This design was run with modified .lib files in place of the original ASAP7 PDK's. Gate delays, capacitances and power were changed (see the excerpt below), so these are not the results of the original ASAP7. The PDK's .lef, .gds and wire RC files are unchanged.

### src/rtl/dmem_mmio_responder.sv
// Data-memory responder: word RAM plus GPIO, cycle counter, optional down-timer.
// Define MMIO_TIMER_EN to build the TLOAD/TSTAT timer and timer_irq.
module dmem_mmio_responder #(
  parameter int          ADDR_WIDTH = 6,
  parameter logic [31:0] MMIO_BASE  = 32'h0000_1000
) (
  input  logic        clk,
  input  logic        reset,
  input  logic        MemWrite,
  input  logic [31:0] Mem_WrAddr,
  input  logic [31:0] Mem_WrData,
  output logic [31:0] ReadData,
  output logic [7:0]  gpio_out,
  output logic        timer_irq
);

  localparam int RAM_WORDS = 1 << ADDR_WIDTH;

  logic [31:0] r_ram [RAM_WORDS];
  logic [7:0]  r_gpio;
  logic [31:0] r_cycle;

  logic                  w_ram_sel;
  logic                  w_mmio_sel;
  logic [ADDR_WIDTH-1:0] w_idx;
  logic [1:0]            w_off;
  logic                  w_wr_gpio;

  assign w_ram_sel  = (Mem_WrAddr >> (ADDR_WIDTH + 2)) == 32'd0;
  assign w_mmio_sel = Mem_WrAddr[31:4] == MMIO_BASE[31:4];
  assign w_idx      = Mem_WrAddr[ADDR_WIDTH+1:2];
  assign w_off      = Mem_WrAddr[3:2];
  assign w_wr_gpio  = MemWrite && w_mmio_sel && (w_off == 2'd0);

  // RAM is not reset and still accepts writes on a reset edge
  always_ff @(posedge clk) begin
    if (MemWrite && w_ram_sel)
      r_ram[w_idx] <= Mem_WrData;
  end

  always_ff @(posedge clk) begin
    if (reset) begin
      r_gpio  <= 8'd0;
      r_cycle <= 32'd0;
    end else begin
      r_cycle <= r_cycle + 32'd1;
      if (w_wr_gpio)
        r_gpio <= Mem_WrData[7:0];
    end
  end

  assign gpio_out = r_gpio;

`ifdef MMIO_TIMER_EN
  logic [31:0] r_count;
  logic        r_expired;
  logic        w_wr_tload;
  logic        w_wr_tstat;
  logic        w_expire;

  assign w_wr_tload = MemWrite && w_mmio_sel && (w_off == 2'd2);
  assign w_wr_tstat = MemWrite && w_mmio_sel && (w_off == 2'd3);
  assign w_expire   = r_count == 32'd1;

  // Load beats expiry; expiry beats a status clear
  always_ff @(posedge clk) begin
    if (reset) begin
      r_count   <= 32'd0;
      r_expired <= 1'b0;
    end else if (w_wr_tload) begin
      r_count   <= Mem_WrData;
      r_expired <= 1'b0;
    end else begin
      if (r_count != 32'd0)
        r_count <= r_count - 32'd1;
      if (w_expire)
        r_expired <= 1'b1;
      else if (w_wr_tstat && Mem_WrData[0])
        r_expired <= 1'b0;
    end
  end

  assign timer_irq = r_expired;
`else
  assign timer_irq = 1'b0;
`endif

  always_comb begin
    ReadData = 32'd0;
    if (w_ram_sel) begin
      ReadData = r_ram[w_idx];
    end else if (w_mmio_sel) begin
      case (w_off)
        2'd0:    ReadData = {24'd0, r_gpio};
        2'd1:    ReadData = r_cycle;
`ifdef MMIO_TIMER_EN
        2'd2:    ReadData = r_count;
        2'd3:    ReadData = {30'd0, r_count != 32'd0, r_expired};
`endif
        default: ReadData = 32'd0;
      endcase
    end
  end

endmodule

### config.mk
export PLATFORM = asap7
export DESIGN_NAME = dmem_mmio_responder
export DESIGN_NICKNAME = d
export VERILOG_FILES = /design/src/rtl/dmem_mmio_responder.sv
export SDC_FILE = /design/constraint.sdc
export NUM_CORES = 2
export LEC_CHECK = 0
export BC_NLDM_LIB_FILES = /design/modified/asap7sc7p5t_AO_RVT_FF_nldm_211120.lib /design/modified/asap7sc7p5t_INVBUF_RVT_FF_nldm_220122.lib /design/modified/asap7sc7p5t_OA_RVT_FF_nldm_211120.lib /design/modified/asap7sc7p5t_SIMPLE_RVT_FF_nldm_211120.lib /design/modified/asap7sc7p5t_SEQ_RVT_FF_nldm_220123.lib
export BUFFER_PORTS_ARGS = -buffer_cell BUFx2_ASAP7_75t_R
export CORE_ASPECT_RATIO = 0.75
export CORE_MARGIN = 1
export CORE_UTILIZATION = 60
export CORNER = BC
export CTS_CLUSTER_SIZE = 8
export DETAILED_ROUTE_END_ITERATION = 7
export GPL_TIMING_DRIVEN = 1
export PLACE_DENSITY = 0.79
export REMOVE_ABC_BUFFERS = 1
export SYNTH_ARGS = -nofsm -noshare
export SYNTH_HDL_FRONTEND = slang
export SYNTH_SLANG_ARGS = --single-unit
### constraint.sdc
# times in ps, capacitances in fF
create_clock -name clk -period 780 [get_ports clk]
set_input_delay 156 -clock clk [delete_from_list [all_inputs] [get_ports clk]]
set_output_delay 156 -clock clk [all_outputs]
set_load 10 [all_outputs]
### asap7_excerpts/config.mk
# Some lines of asap7/config.mk
# The design's config.mk overrides what is set with ?=.
export DONT_USE_CELLS          = *x1p*_ASAP7* *xp*_ASAP7*
export DONT_USE_CELLS          += SDF* ICG*
export MIN_ROUTING_LAYER       ?= M2
export MIN_CLK_ROUTING_LAYER   ?= M4
export MAX_ROUTING_LAYER       ?= M7
### asap7_excerpts/tech.lef
# Some lines of asap7/lef/asap7_tech_1x_201209.lef
LAYER M2
  TYPE ROUTING ;
  DIRECTION HORIZONTAL ;
  WIDTH 0.018 ;
  PITCH 0.045 0.036 ;
END M2
LAYER M3
  TYPE ROUTING ;
  DIRECTION VERTICAL ;
  PITCH 0.036 ;
  WIDTH 0.018 ;
END M3
LAYER M4
  TYPE ROUTING ;
  DIRECTION HORIZONTAL ;
  PITCH 0.048 ;
  WIDTH 0.024 ;
END M4
LAYER M5
  TYPE ROUTING ;
  DIRECTION VERTICAL ;
  PITCH 0.048 ;
  WIDTH 0.024 ;
END M5
LAYER M6
  TYPE ROUTING ;
  DIRECTION HORIZONTAL ;
  PITCH 0.064 ;
  WIDTH 0.032 ;
END M6
LAYER M7
  TYPE ROUTING ;
  DIRECTION VERTICAL ;
  PITCH 0.064 ;
  WIDTH 0.032 ;
  TYPE ROUTING ;
  DIRECTION VERTICAL ;
END M7
# Some lines of asap7/lef/asap7sc7p5t_28_R_1x_220121a.lef
SITE asap7sc7p5t
  CLASS CORE ;
  SIZE 0.054 BY 0.270 ;
END asap7sc7p5t
### asap7_excerpts/setRC.tcl
# Some lines of asap7/setRC.tcl
# kohm/um and fF/um, for estimates until the routed wires are extracted.
set_layer_rc -layer M2 -resistance 4.62311E-02 -capacitance 1.84542E-01
set_layer_rc -layer M3 -resistance 3.63251E-02 -capacitance 1.53955E-01
set_layer_rc -layer M4 -resistance 2.03083E-02 -capacitance 1.89434E-01
set_layer_rc -layer M5 -resistance 1.93005E-02 -capacitance 1.71593E-01
set_layer_rc -layer M6 -resistance 1.18619E-02 -capacitance 1.76146E-01
set_layer_rc -layer M7 -resistance 1.25311E-02 -capacitance 1.47030E-01
set_wire_rc -signal -resistance 3.23151E-02 -capacitance 1.73323E-01
set_wire_rc -clock -resistance 5.13971E-02 -capacitance 1.44549E-01
### asap7_excerpts/modified/cells.lib
/* Modified .lib (not the original ASAP7 values) */
/* Excerpt of the modified library that the flow read. It holds, for a selection of cell families,
   the type with the most total area after synthesis. Some cells of the worst setup path after
   synthesis are included. Delay tables are given for some arcs of that path, cut to the rows and
   columns near its slews and loads. Of an arc's conditions, only those that set its delay on the
   path are kept. The other tables are samples, cut to their first index points. Units and nominal
   conditions, the same in each file, are given once. Other cells, attributes and tables are
   omitted. */
/* /design/modified/asap7sc7p5t_AO_RVT_FF_nldm_211120.lib (modified) */
library (asap7sc7p5t_AO_RVT_FF_nldm_211120) {
  delay_model : table_lookup;
  capacitive_load_unit (1,ff);
  leakage_power_unit : "1pW";
  time_unit : "1ps";
  voltage_unit : "1V";
  nom_voltage : 0.77;
  lu_table_template (delay_template_7x7_x1) {
    variable_1 : input_net_transition;
    variable_2 : total_output_net_capacitance;
  }
  power_lut_template (power_template_7x7_x1) {
    variable_1 : input_transition_time;
    variable_2 : total_output_net_capacitance;
  }
  cell (AO21x1_ASAP7_75t_R) {
    area : 0.08748;
    leakage_power () {
      value : 72.9934;
    }
    pin (Y) {
      direction : output;
      function : "(A1 * A2) + (B)";
      internal_power () {
        related_pin : "B";
        when : "(!A1 * !A2)";
        rise_power (power_template_7x7_x1) {
          index_1 ("5, 10");
          index_2 ("0.72, 1.44");
          values ( \
            "0.181862, 0.190418", \
            "0.17313, 0.18017" \
          );
        }
      }
    }
    pin (A1) {
      direction : input;
      capacitance : 0.73781;
    }
    pin (A2) {
      direction : input;
      capacitance : 0.754666;
    }
    pin (B) {
      direction : input;
      capacitance : 0.755011;
    }
  }
  cell (AO221x1_ASAP7_75t_R) {
    area : 0.1458;
    pin (Y) {
      direction : output;
      function : "(A1 * A2) + (B1 * B2) + (C)";
      timing () {
        related_pin : "A2";
        timing_sense : positive_unate;
        timing_type : combinational;
        when : "(A1 * !B1 * !B2 * !C)";
        cell_rise (delay_template_7x7_x1) {
          index_1 ("20, 40, 80");
          index_2 ("5.76, 11.52");
          values ( \
            "32.6369, 45.9371", \
            "35.6308, 48.9519", \
            "40.1937, 53.5766" \
          );
        }
      }
    }
    pin (A1) {
      direction : input;
      capacitance : 0.624034;
    }
    pin (A2) {
      direction : input;
      capacitance : 0.583352;
    }
    pin (B1) {
      direction : input;
      capacitance : 0.678818;
    }
    pin (B2) {
      direction : input;
      capacitance : 0.639727;
    }
    pin (C) {
      direction : input;
      capacitance : 0.63595;
    }
  }
}
/* /design/modified/asap7sc7p5t_INVBUF_RVT_FF_nldm_220122.lib (modified) */
library (asap7sc7p5t_INVBUF_RVT_FF_nldm_211120) {
  lu_table_template (delay_template_7x7_x1) {
    variable_1 : input_net_transition;
    variable_2 : total_output_net_capacitance;
  }
  cell (BUFx2_ASAP7_75t_R) {
    area : 0.0729;
    leakage_power () {
      value : 41.7497;
    }
    pin (Y) {
      direction : output;
      function : "A";
      timing () {
        related_pin : "A";
        timing_sense : positive_unate;
        timing_type : combinational;
        cell_rise (delay_template_7x7_x1) {
          index_1 ("5, 10");
          index_2 ("5.76, 11.52");
          values ( \
            "19.4394, 27.277", \
            "20.9934, 28.8295" \
          );
        }
      }
    }
    pin (A) {
      direction : input;
      capacitance : 0.582812;
    }
  }
  cell (INVx1_ASAP7_75t_R) {
    area : 0.04374;
    leakage_power () {
      value : 17.6127;
    }
    pin (Y) {
      direction : output;
      function : "!A";
      timing () {
        related_pin : "A";
        timing_sense : negative_unate;
        timing_type : combinational;
        cell_rise (delay_template_7x7_x1) {
          index_1 ("5, 10, 20, 40");
          index_2 ("0.72, 1.44");
          values ( \
            "5.09658, 7.03448", \
            "6.54694, 8.68469", \
            "8.59948, 11.4391", \
            "11.4668, 15.2323" \
          );
        }
      }
    }
    pin (A) {
      direction : input;
      capacitance : 0.752088;
    }
  }
}
/* /design/modified/asap7sc7p5t_OA_RVT_FF_nldm_211120.lib (modified) */
library (asap7sc7p5t_OA_RVT_FF_nldm_211120) {
  lu_table_template (delay_template_7x7_x1) {
    variable_1 : input_net_transition;
    variable_2 : total_output_net_capacitance;
  }
  cell (OA21x2_ASAP7_75t_R) {
    area : 0.10206;
    leakage_power () {
      value : 74.5876;
    }
    pin (Y) {
      direction : output;
      function : "(A1 * B) + (A2 * B)";
      timing () {
        related_pin : "A1";
        timing_sense : positive_unate;
        timing_type : combinational;
        cell_rise (delay_template_7x7_x1) {
          index_1 ("5, 10, 20");
          index_2 ("1.44, 2.88");
          values ( \
            "10.8883, 12.65", \
            "11.9057, 13.6678", \
            "13.8563, 15.6003" \
          );
        }
      }
    }
    pin (A1) {
      direction : input;
      capacitance : 0.630724;
    }
    pin (A2) {
      direction : input;
      capacitance : 0.66146;
    }
    pin (B) {
      direction : input;
      capacitance : 0.649047;
    }
  }
}
/* /design/modified/asap7sc7p5t_SIMPLE_RVT_FF_nldm_211120.lib (modified) */
library (asap7sc7p5t_SIMPLE_RVT_FF_nldm_250407) {
  lu_table_template (delay_template_7x7) {
    variable_1 : input_net_transition;
    variable_2 : total_output_net_capacitance;
  }
  power_lut_template (power_template_7x7) {
    variable_1 : input_transition_time;
    variable_2 : total_output_net_capacitance;
  }
  cell (AND3x1_ASAP7_75t_R) {
    area : 0.08748;
    cell_leakage_power : 38.6894;
    leakage_power () {
      value : 38.6894;
    }
    pin (Y) {
      direction : output;
      function : "(A * B * C)";
      timing () {
        related_pin : "C";
        timing_sense : positive_unate;
        timing_type : combinational;
        cell_rise (delay_template_7x7) {
          index_1 ("5, 10");
          index_2 ("1.44, 2.88");
          values ( \
            "11.0541, 13.5472", \
            "11.4264, 13.921" \
          );
        }
      }
    }
    pin (A) {
      direction : input;
      capacitance : 0.777453;
    }
    pin (B) {
      direction : input;
      capacitance : 0.728812;
    }
    pin (C) {
      direction : input;
      capacitance : 0.768046;
    }
  }
  cell (NAND2x1_ASAP7_75t_R) {
    area : 0.08748;
    cell_leakage_power : 46.0044;
    leakage_power () {
      value : 46.0044;
    }
    pin (Y) {
      direction : output;
      function : "(!A) + (!B)";
      timing () {
        related_pin : "A";
        timing_sense : negative_unate;
        timing_type : combinational;
        cell_rise (delay_template_7x7) {
          index_1 ("5, 10");
          index_2 ("0.72, 1.44");
          values ( \
            "4.73051, 5.95189", \
            "5.73033, 6.959" \
          );
        }
      }
      internal_power () {
        related_pin : "B";
        rise_power (power_template_7x7) {
          index_1 ("5, 10");
          index_2 ("0.72, 1.44, 2.88");
          values ( \
            "0.427337, 0.467217, 0.503707", \
            "0.389756, 0.424357, 0.464602" \
          );
        }
      }
    }
    pin (A) {
      direction : input;
      capacitance : 0.992662;
    }
    pin (B) {
      direction : input;
      capacitance : 0.994106;
    }
  }
  cell (NOR2x1_ASAP7_75t_R) {
    area : 0.08748;
    cell_leakage_power : 19.2666;
    leakage_power () {
      value : 19.2666;
    }
    pin (Y) {
      direction : output;
      function : "(!A * !B)";
      timing () {
        related_pin : "A";
        timing_sense : negative_unate;
        timing_type : combinational;
        cell_rise (delay_template_7x7) {
          index_1 ("5, 10, 20");
          index_2 ("0.72, 1.44, 2.88");
          values ( \
            "4.11866, 5.26536, 7.50816", \
            "4.85846, 6.04176, 8.29578", \
            "5.81156, 7.22238, 9.72696" \
          );
        }
      }
    }
    pin (A) {
      direction : input;
      capacitance : 1.27464;
    }
    pin (B) {
      direction : input;
      capacitance : 1.2919;
    }
  }
  cell (OR3x1_ASAP7_75t_R) {
    area : 0.08748;
    cell_leakage_power : 61.1576;
    leakage_power () {
      value : 61.1576;
    }
    pin (Y) {
      direction : output;
      function : "(A) + (B) + (C)";
    }
    pin (A) {
      direction : input;
      capacitance : 0.562178;
    }
    pin (B) {
      direction : input;
      capacitance : 0.527341;
    }
    pin (C) {
      direction : input;
      capacitance : 0.55579;
    }
  }
  cell (OR4x1_ASAP7_75t_R) {
    area : 0.10206;
    pin (Y) {
      direction : output;
      function : "(A) + (B) + (C) + (D)";
      timing () {
        related_pin : "D";
        timing_sense : positive_unate;
        timing_type : combinational;
        cell_fall (delay_template_7x7) {
          index_1 ("5, 10, 20, 40");
          index_2 ("0.72, 1.44, 2.88");
          values ( \
            "19.6176, 21.8334, 25.4578", \
            "20.2297, 22.444, 26.0645", \
            "21.3895, 23.6098, 27.2302", \
            "23.2195, 25.4869, 29.1595" \
          );
        }
      }
    }
    pin (A) {
      direction : input;
      capacitance : 0.56496;
    }
    pin (B) {
      direction : input;
      capacitance : 0.527735;
    }
    pin (C) {
      direction : input;
      capacitance : 0.526607;
    }
    pin (D) {
      direction : input;
      capacitance : 0.542181;
    }
  }
  cell (TIELOx1_ASAP7_75t_R) {
    area : 0.04374;
    cell_leakage_power : 0.755773;
    leakage_power () {
      value : 0.755773;
    }
    pin (L) {
      direction : output;
      function : "0";
    }
  }
  cell (XOR2x2_ASAP7_75t_R) {
    area : 0.16038;
    cell_leakage_power : 94.632;
    leakage_power () {
      value : 94.632;
    }
    pin (Y) {
      direction : output;
      function : "(A * !B) + (!A * B)";
      timing () {
        related_pin : "A";
        timing_sense : non_unate;
        timing_type : combinational;
        cell_rise (delay_template_7x7) {
          index_1 ("5, 10");
          index_2 ("1.44, 2.88, 5.76");
          values ( \
            "13.3784, 14.8757, 17.4245", \
            "14.2282, 15.7279, 18.2762" \
          );
        }
      }
    }
    pin (A) {
      direction : input;
      capacitance : 0.796661;
    }
    pin (B) {
      direction : input;
      capacitance : 0.865392;
    }
  }
}
/* /design/modified/asap7sc7p5t_SEQ_RVT_FF_nldm_220123.lib (modified) */
library (asap7sc7p5t_SEQ_RVT_FF_nldm_220123) {
  lu_table_template (delay_template_7x7) {
    variable_1 : input_net_transition;
    variable_2 : total_output_net_capacitance;
  }
  power_lut_template (passive_power_template_7x1) {
    variable_1 : input_transition_time;
  }
  cell (DFFHQNx1_ASAP7_75t_R) {
    area : 0.2916;
    leakage_power () {
      value : 129.6;
    }
    pin (QN) {
      direction : output;
      function : "IQN";
      timing () {
        related_pin : "CLK";
        timing_sense : non_unate;
        timing_type : rising_edge;
        cell_rise (delay_template_7x7) {
          index_1 ("5, 10, 20");
          index_2 ("0.72, 1.44, 2.88");
          values ( \
            "32.7423, 35.9736, 41.2569", \
            "34.268, 37.4607, 42.75", \
            "36.7549, 39.9883, 45.2706" \
          );
        }
      }
    }
    pin (CLK) {
      direction : input;
      capacitance : 0.53767;
      internal_power () {
        when : "(!D * !QN)";
        fall_power (passive_power_template_7x1) {
          index_1 ("5, 10, 20");
          values ( \
            "1.27009, 1.25984, 1.25072" \
          );
        }
      }
    }
    pin (D) {
      direction : input;
      capacitance : 0.639991;
    }
    ff (IQN,IQNN) {
      clocked_on : "CLK";
      next_state : "!D";
    }
  }
}
The following results are with the modified .lib, not the original.
Word level (Yosys, flattened, before mapping). Memories as Yosys holds them, arrays and structs flattened. Index checks and enable logic that the tools add are counted.

Bits in registers: 40. Memory bits (writable): 2048. Bits of input ports: 67. Output and inout bits: 41. Word-level logic and storage cells: 16. Memories: 1.

$add $sub $neg: 1. Eq/ne operators: 2. Mux-type cells: 5. Reductions and logical operators: 5.

Memories: r_ram (words 64, bits a word 32, read ports 1, clocked after Yosys merged registers in 0, write ports 1, line 19) `logic [31:0] r_ram [RAM_WORDS];`.

Operators with widths (count): 2-to-1 mux 32 bit (2); one-hot mux 32 bit (2 select lines) (1); adder 32 x 1 -> 32 bit, second input constant (1); logical NOT 32 bit (1); == test 28 x 9 -> 1 bit, second input constant (1); logical AND 1 bit (3); == test 2 x 1 -> 1 bit, second input constant (1); logical NOT 2 bit (1); 2-to-1 mux 1 bit (2).

Logic depth before layout (Yosys ltp).
Depth in word-level cells: 4. Gate-level depth with buffers: 12. Gate-level depth less buffers: 7.

Worst setup path after synthesis. OpenSTA, ideal clock, no wires.

Path kind: input port to output port. Start point: input Mem_WrAddr[11]. End point: output ReadData[11]. Arrival time: 366.3 ps. Data required time: 624.0 ps. Path slack: 257.7 ps. Cell stages on the path: 10. Path buffers: 3. Cell sequence: OR4x1 OR5x1 OR3x1 OR4x1 BUFx2 BUFx3 INVx1 AND3x1 BUFx2 AO221x1.

Longest elaborated chain between the ends: 3. Elaborated cells between the ends (all ways): 4. Those cells by class: 1 x eq/ne; 2 x mux; 1 x reduce/logical.

RTL lines: start: declaration (line 10) `input logic [31:0] Mem_WrAddr,`; == test 28 x 9 -> 1 bit (line 30) `assign w_mmio_sel = Mem_WrAddr[31:4] == MMIO_BASE[31:4];`; 2-to-1 mux 32 bit (line 92) `end else if (w_mmio_sel) begin`; 2-to-1 mux 32 bit * (line 90) `if (w_ram_sel) begin`; end: declaration (line 12) `output logic [31:0] ReadData,`.

Mark *: on every way between the ends. The rest lies on a longest branch, timed or not.

Final worst setup path.
Start point: input Mem_WrAddr[3]. End point: output ReadData[20].

Longest elaborated chain between the ends: 4. Elaborated cells between the ends (all ways): 6. Those cells by class: 1 x eq/ne; 3 x mux; 1 x reduce/logical; 1 x memory.

RTL lines (line): parallel branches: the longest is 3 deep, another holds memory read (64 x 32 bit); 2-to-1 mux 32 bit * (90).

Mark *: on every way between the ends.

Use of the excerpt's cells after synthesis.
Cells by type: DFFHQNx1 (count 2088, area 608.861 um^2); NAND2x1 (count 1787, area 156.327 um^2); AO21x1 (count 1292, area 113.024 um^2); OA21x2 (count 1103, area 112.572 um^2); BUFx2 (count 1049, area 76.472 um^2); NOR2x1 (count 568, area 49.689 um^2); OR3x1 (count 493, area 43.128 um^2); INVx1 (count 844, area 36.917 um^2); AND3x1 (count 400, area 34.992 um^2); OR4x1 (count 44, area 4.491 um^2); AO221x1 (count 12, area 1.750 um^2); XOR2x2 (count 6, area 0.962 um^2); TIELOx1 (count 1, area 0.044 um^2); other types (21) (count 1608, area 176.928 um^2); total (count 11295, area 1416.155 um^2).

Slew, load and delay along the worst setup path after synthesis. OpenSTA, ideal clock, no wires.

Path kind: input port to output port. Arrival at the input port: 156.0 ps.

Arc by arc: OR4x1 (pins D -> Y, transitions fall -> fall, input transition 0.0 ps, load 0.48 fF, arc delay 18.3 ps, arrival at the output 174.3 ps); OR5x1 (pins E -> Y, transitions fall -> fall, input transition 6.7 ps, load 2.69 fF, arc delay 30.4 ps, arrival at the output 204.6 ps); OR3x1 (pins C -> Y, transitions fall -> fall, input transition 16.7 ps, load 2.12 fF, arc delay 20.3 ps, arrival at the output 224.9 ps); OR4x1 (pins D -> Y, transitions fall -> fall, input transition 11.9 ps, load 0.58 fF, arc delay 20.0 ps, arrival at the output 244.9 ps); BUFx2 (pins A -> Y, transitions fall -> fall, input transition 7.1 ps, load 4.92 fF, arc delay 19.2 ps, arrival at the output 264.1 ps); BUFx3 (pins A -> Y, transitions fall -> fall, input transition 15.4 ps, load 5.53 fF, arc delay 19.8 ps, arrival at the output 283.9 ps); INVx1 (pins A -> Y, transitions fall -> rise, input transition 12.7 ps, load 0.77 fF, arc delay 7.2 ps, arrival at the output 291.1 ps); AND3x1 (pins C -> Y, transitions rise -> rise, input transition 8.4 ps, load 1.74 fF, arc delay 11.8 ps, arrival at the output 302.9 ps); BUFx2 (pins A -> Y, transitions rise -> rise, input transition 8.5 ps, load 5.97 fF, arc delay 20.8 ps, arrival at the output 323.8 ps); AO221x1 (pins A2 -> Y, transitions rise -> rise, input transition 20.8 ps, load 10.00 fF, arc delay 42.5 ps, arrival at the output 366.3 ps).

Arrival time: 366.3 ps. Data required time: 624.0 ps. Path slack: 257.7 ps.

The following results are with the modified .lib, not the original.
==> results.py <==
metrics = {
    "logic_synthesis": {
        "syn_area_um2": 1420,
        "synth-async-reset-ratio_pct": 0,
        "synth_top_area_share_pct": 43.0,
        "synthFlopType": "DFFHQNx1",
        "yosysTopAreaCell": "DFFHQNx1",
        "synthCells": 11300,
        "synth_seq_cells": 2088,
        "synth.top_cells.by_count": "DFFHQNx1 (2088), NAND2x1 (1787), AO21x1 (1292), OA21x2 (1103), BUFx2 (1049)",
        "synth_most_common_cell": "DFFHQNx1",
        "yosysSeqAreaShare_pct": 43.0,
        "yosysWarnings": 1,
        "syn_avg_cell_area_um2": 0.125,
        "ys_top_cells_by_area": "DFFHQNx1 (43%), NAND2x1 (11%), AO21x1 (8.0%), OA21x2 (7.9%), OA211x2 (6.9%)",
        "ys_types": 34,
    },
    "critical_path": {
        "end_kind": "primary output",
        "rrSetupSlack_ps": 521,
        "crit_slowest_cell": "OA211x2",
        "worst-path-buf-inv": 3,
        "r2r-start": "r_cycle[0]",
        "path_max_fanout": 85,
        "cp.required_ps": 624,
        "startpoint": "Mem_WrAddr[3]",
        "path_class": "input port to primary output",
        "slowest_delay_ps": 62,
        "crit_end": "ReadData[20]",
        "reg2regPathDepth": 7,
        "critPathTopFamily": "compound AO/OA/AOI/OAI gates",
        "reg2reg_to": "r_cycle[31]",
        "critical_path_depth": 9,
        "cpMostUsedCell": "OR3x1",
        "worstPathCellList": "BUFx6f -> BUFx6f -> OA211x2 -> OR3x1 -> AO33x2 -> OR3x1 -> OR3x1 -> AO32x1 -> BUFx2",
        "arrival_ps": 547,
        "start_kind": "input port",
    },
    "die": {
        "die_width_um": 58.1,
        "die_h_um": 44.1,
        "design.portCount": 108,
        "core_um2": 2350,
        "start_util_pct": 60.4,
        "placementRows": 155,
        "design.die.area_um2": 2560,
    },
    "finish": {
        "n_antenna_cell": 0,
        "syn_to_final_growth_pct": 6.64,
        "num-nets-final": 10800,
        "stdcell_area_um2": 1510,
        "final_layout_size_suffix_gt1_share_pct": 28.6,
    },
    "drt": {
        "drc": 0,
        "drt-initial-drc-count": 3061,
        "via_count": 105000,
        "drtAntennaViolNets": 0,
        "wl_um": 38300,
        "vias_per_cell": 9.32,
        "routedWlPerCell_um": 3.41,
        "firstDrtPassIters": 6,
    },
    "min_path": {
        "hold_path_class": "flop to flop",
        "min_from": "r_ram[54][17]",
        "holdPathStages": 2,
    },
    "clock_tree": {
        "cts_resized": 0,
        "htreeDepth": 5,
        "clockBufferDepth": 4,
        "cts-buffers-inserted": 302,
        "cts_tree": "built",
        "post-cts-setup-buffer-count": 0,
        "clk_pin_slew_worst_paths_ps": 8,
        "ctsRootBufferMaster": "BUFx16f",
        "clock_latency_ps": 105,
        "holdBufCountCts": 0,
        "cts.sinks": 2088,
    },
    "sta": {
        "period_share_pct": 90.2,
        "slew_headroom_pct": -8.09,
        "tightest_slew_ps": 346,
        "final-setup-viol-count": 0,
        "skew_ps": 10.6,
        "timing.fmax_ghz": 1.42,
        "slew_violations": 57,
        "tns_ps": 0,
        "period_minus_slack_ps": 703,
        "rsz0062_at_grt": "no",
        "finalHoldViolCount": 0,
    },
    "power_and_ir_drop": {
        "p_leak_uw": 0.768,
        "vdd_ir_drop_max_uv": 4810,
        "power.density_nw_per_um2": 11700,
    },
    "placement": {
        "dpl_cell_area_um2": 1370,
        "hpwlAfterDp_um": 22700,
        "port_buffers": 104,
        "gp_congestion": 0.606,
    },
    "run": {
        "maxCapViolations": 0,
    },
    "grt": {
        "overflow": 0,
        "grt_max_degree": 113,
        "grt_pass1_wl_um": 54600,
        "gr-usage-all-layers_pct": 17.2,
        "grt_pass1_vias": 90300,
    },
    "outcome": {
        "violations": "max-slew violations",
        "status": "finished with violations",
    },
}
[power by group]
part / leakage [µW] / total [µW] / switching, µW / internal (µW)
combinational: 0.456 / 617 / 333 / 284
sequential: 0.245 / 7060 / 0.841 / 7060
clock: 0.0666 / 9950 / 1940 / 8020
[state kept, by name, indices dropped and copies added, names as in the netlist]
name      count
r_ram      2048
r_cycle      32
gpio_out      8
[how the worst min path moves through the flow]
stage                          to  slack [ps]
global placement    r_ram[54][25]          36
CTS                 r_ram[22][25]          37
global route        r_ram[62][17]          37
floorplan           r_ram[14][29]          35
finish              r_ram[54][17]          37
detailed placement  r_ram[55][17]          36
[per-layer routing]
layer	share of wire [%]	GRT usage, %	wire length, µm	vias to the layer above
M3	46	33.5	17600	9928
M1	-	-	-	36600
M2	33	40.9	12500	57200
M6	0.14	0.0383	55	6
M7	0.037	0.0559	14	-
M5	3.3	3.53	1250	45
M4	18	6.60	6950	1041
[placed cells by master (no fill, tap or decap), types with 4 or more instances in the layout]
cell,n
AND3x1,400
BUFx3,120
OR4x1,44
NAND2x1,1787
OA21x2,1103
INVx11,6
BUFx16f,40
AO21x1,1292
AOI21x1,4
DFFHQNx1,2088
AO22x1,62
AO33x2,64
AND2x2,379
NOR2x1,568
OAI21x1,28
OR3x1,493
AO21x2,10
BUFx24,274
BUFx2,101
NOR2x2,4
BUFx6f,59
XOR2x2,6
OR5x1,7
AO32x1,34
AO221x1,12
OR2x2,63
OA211x2,835
AOI22x1,28
INVx1,842
[stage by stage]
stage | instances | hold slack (ps) | utilization, % | setup WS (ps) | total power (µW)
floorplan | 10200 | 35.4 | - | -198 | 7610
global route | 11200 | 37.5 | 64.4 | 108 | 17800
finish | 11200 | 36.9 | 64.4 | 76.6 | 17600
detailed placement | 10900 | 36.1 | 58.5 | 132 | 7840
CTS | 11200 | 36.7 | 64.3 | 131 | 17600
global placement | 10900 | 36.1 | 58.5 | 128 | 7840
[logic make-up after synthesis]
kind of cell / count (synthesis) / share of synthesized area [%]
AO/OA/AOI/OAI: 3475 / 25.1
buffers and inverters: 1970 / 8.53
flip-flops: 2088 / 43.0
XOR/XNOR: 9 / 0.102
AND/OR/NAND/NOR: 3752 / 23.3
other: 1 / 0.00309
[tightest hold or removal path, stage by stage (launching register included)]
cell and delay [ps]:
DFFHQNx1 36, NAND2x1 4, OA21x2 7
[area by class of cell]
cell class	instances	area (µm²)
clock buffer	307	130
tap	467	13.6
tie	1	0.0437
timing repair buffer	291	29.4
fill	10700	836
sequential	2088	609
multi-input combinational	7236	687
inverter	845	37.1
clock inverter	13	4.11
Power figures use the tool's default switching activity.
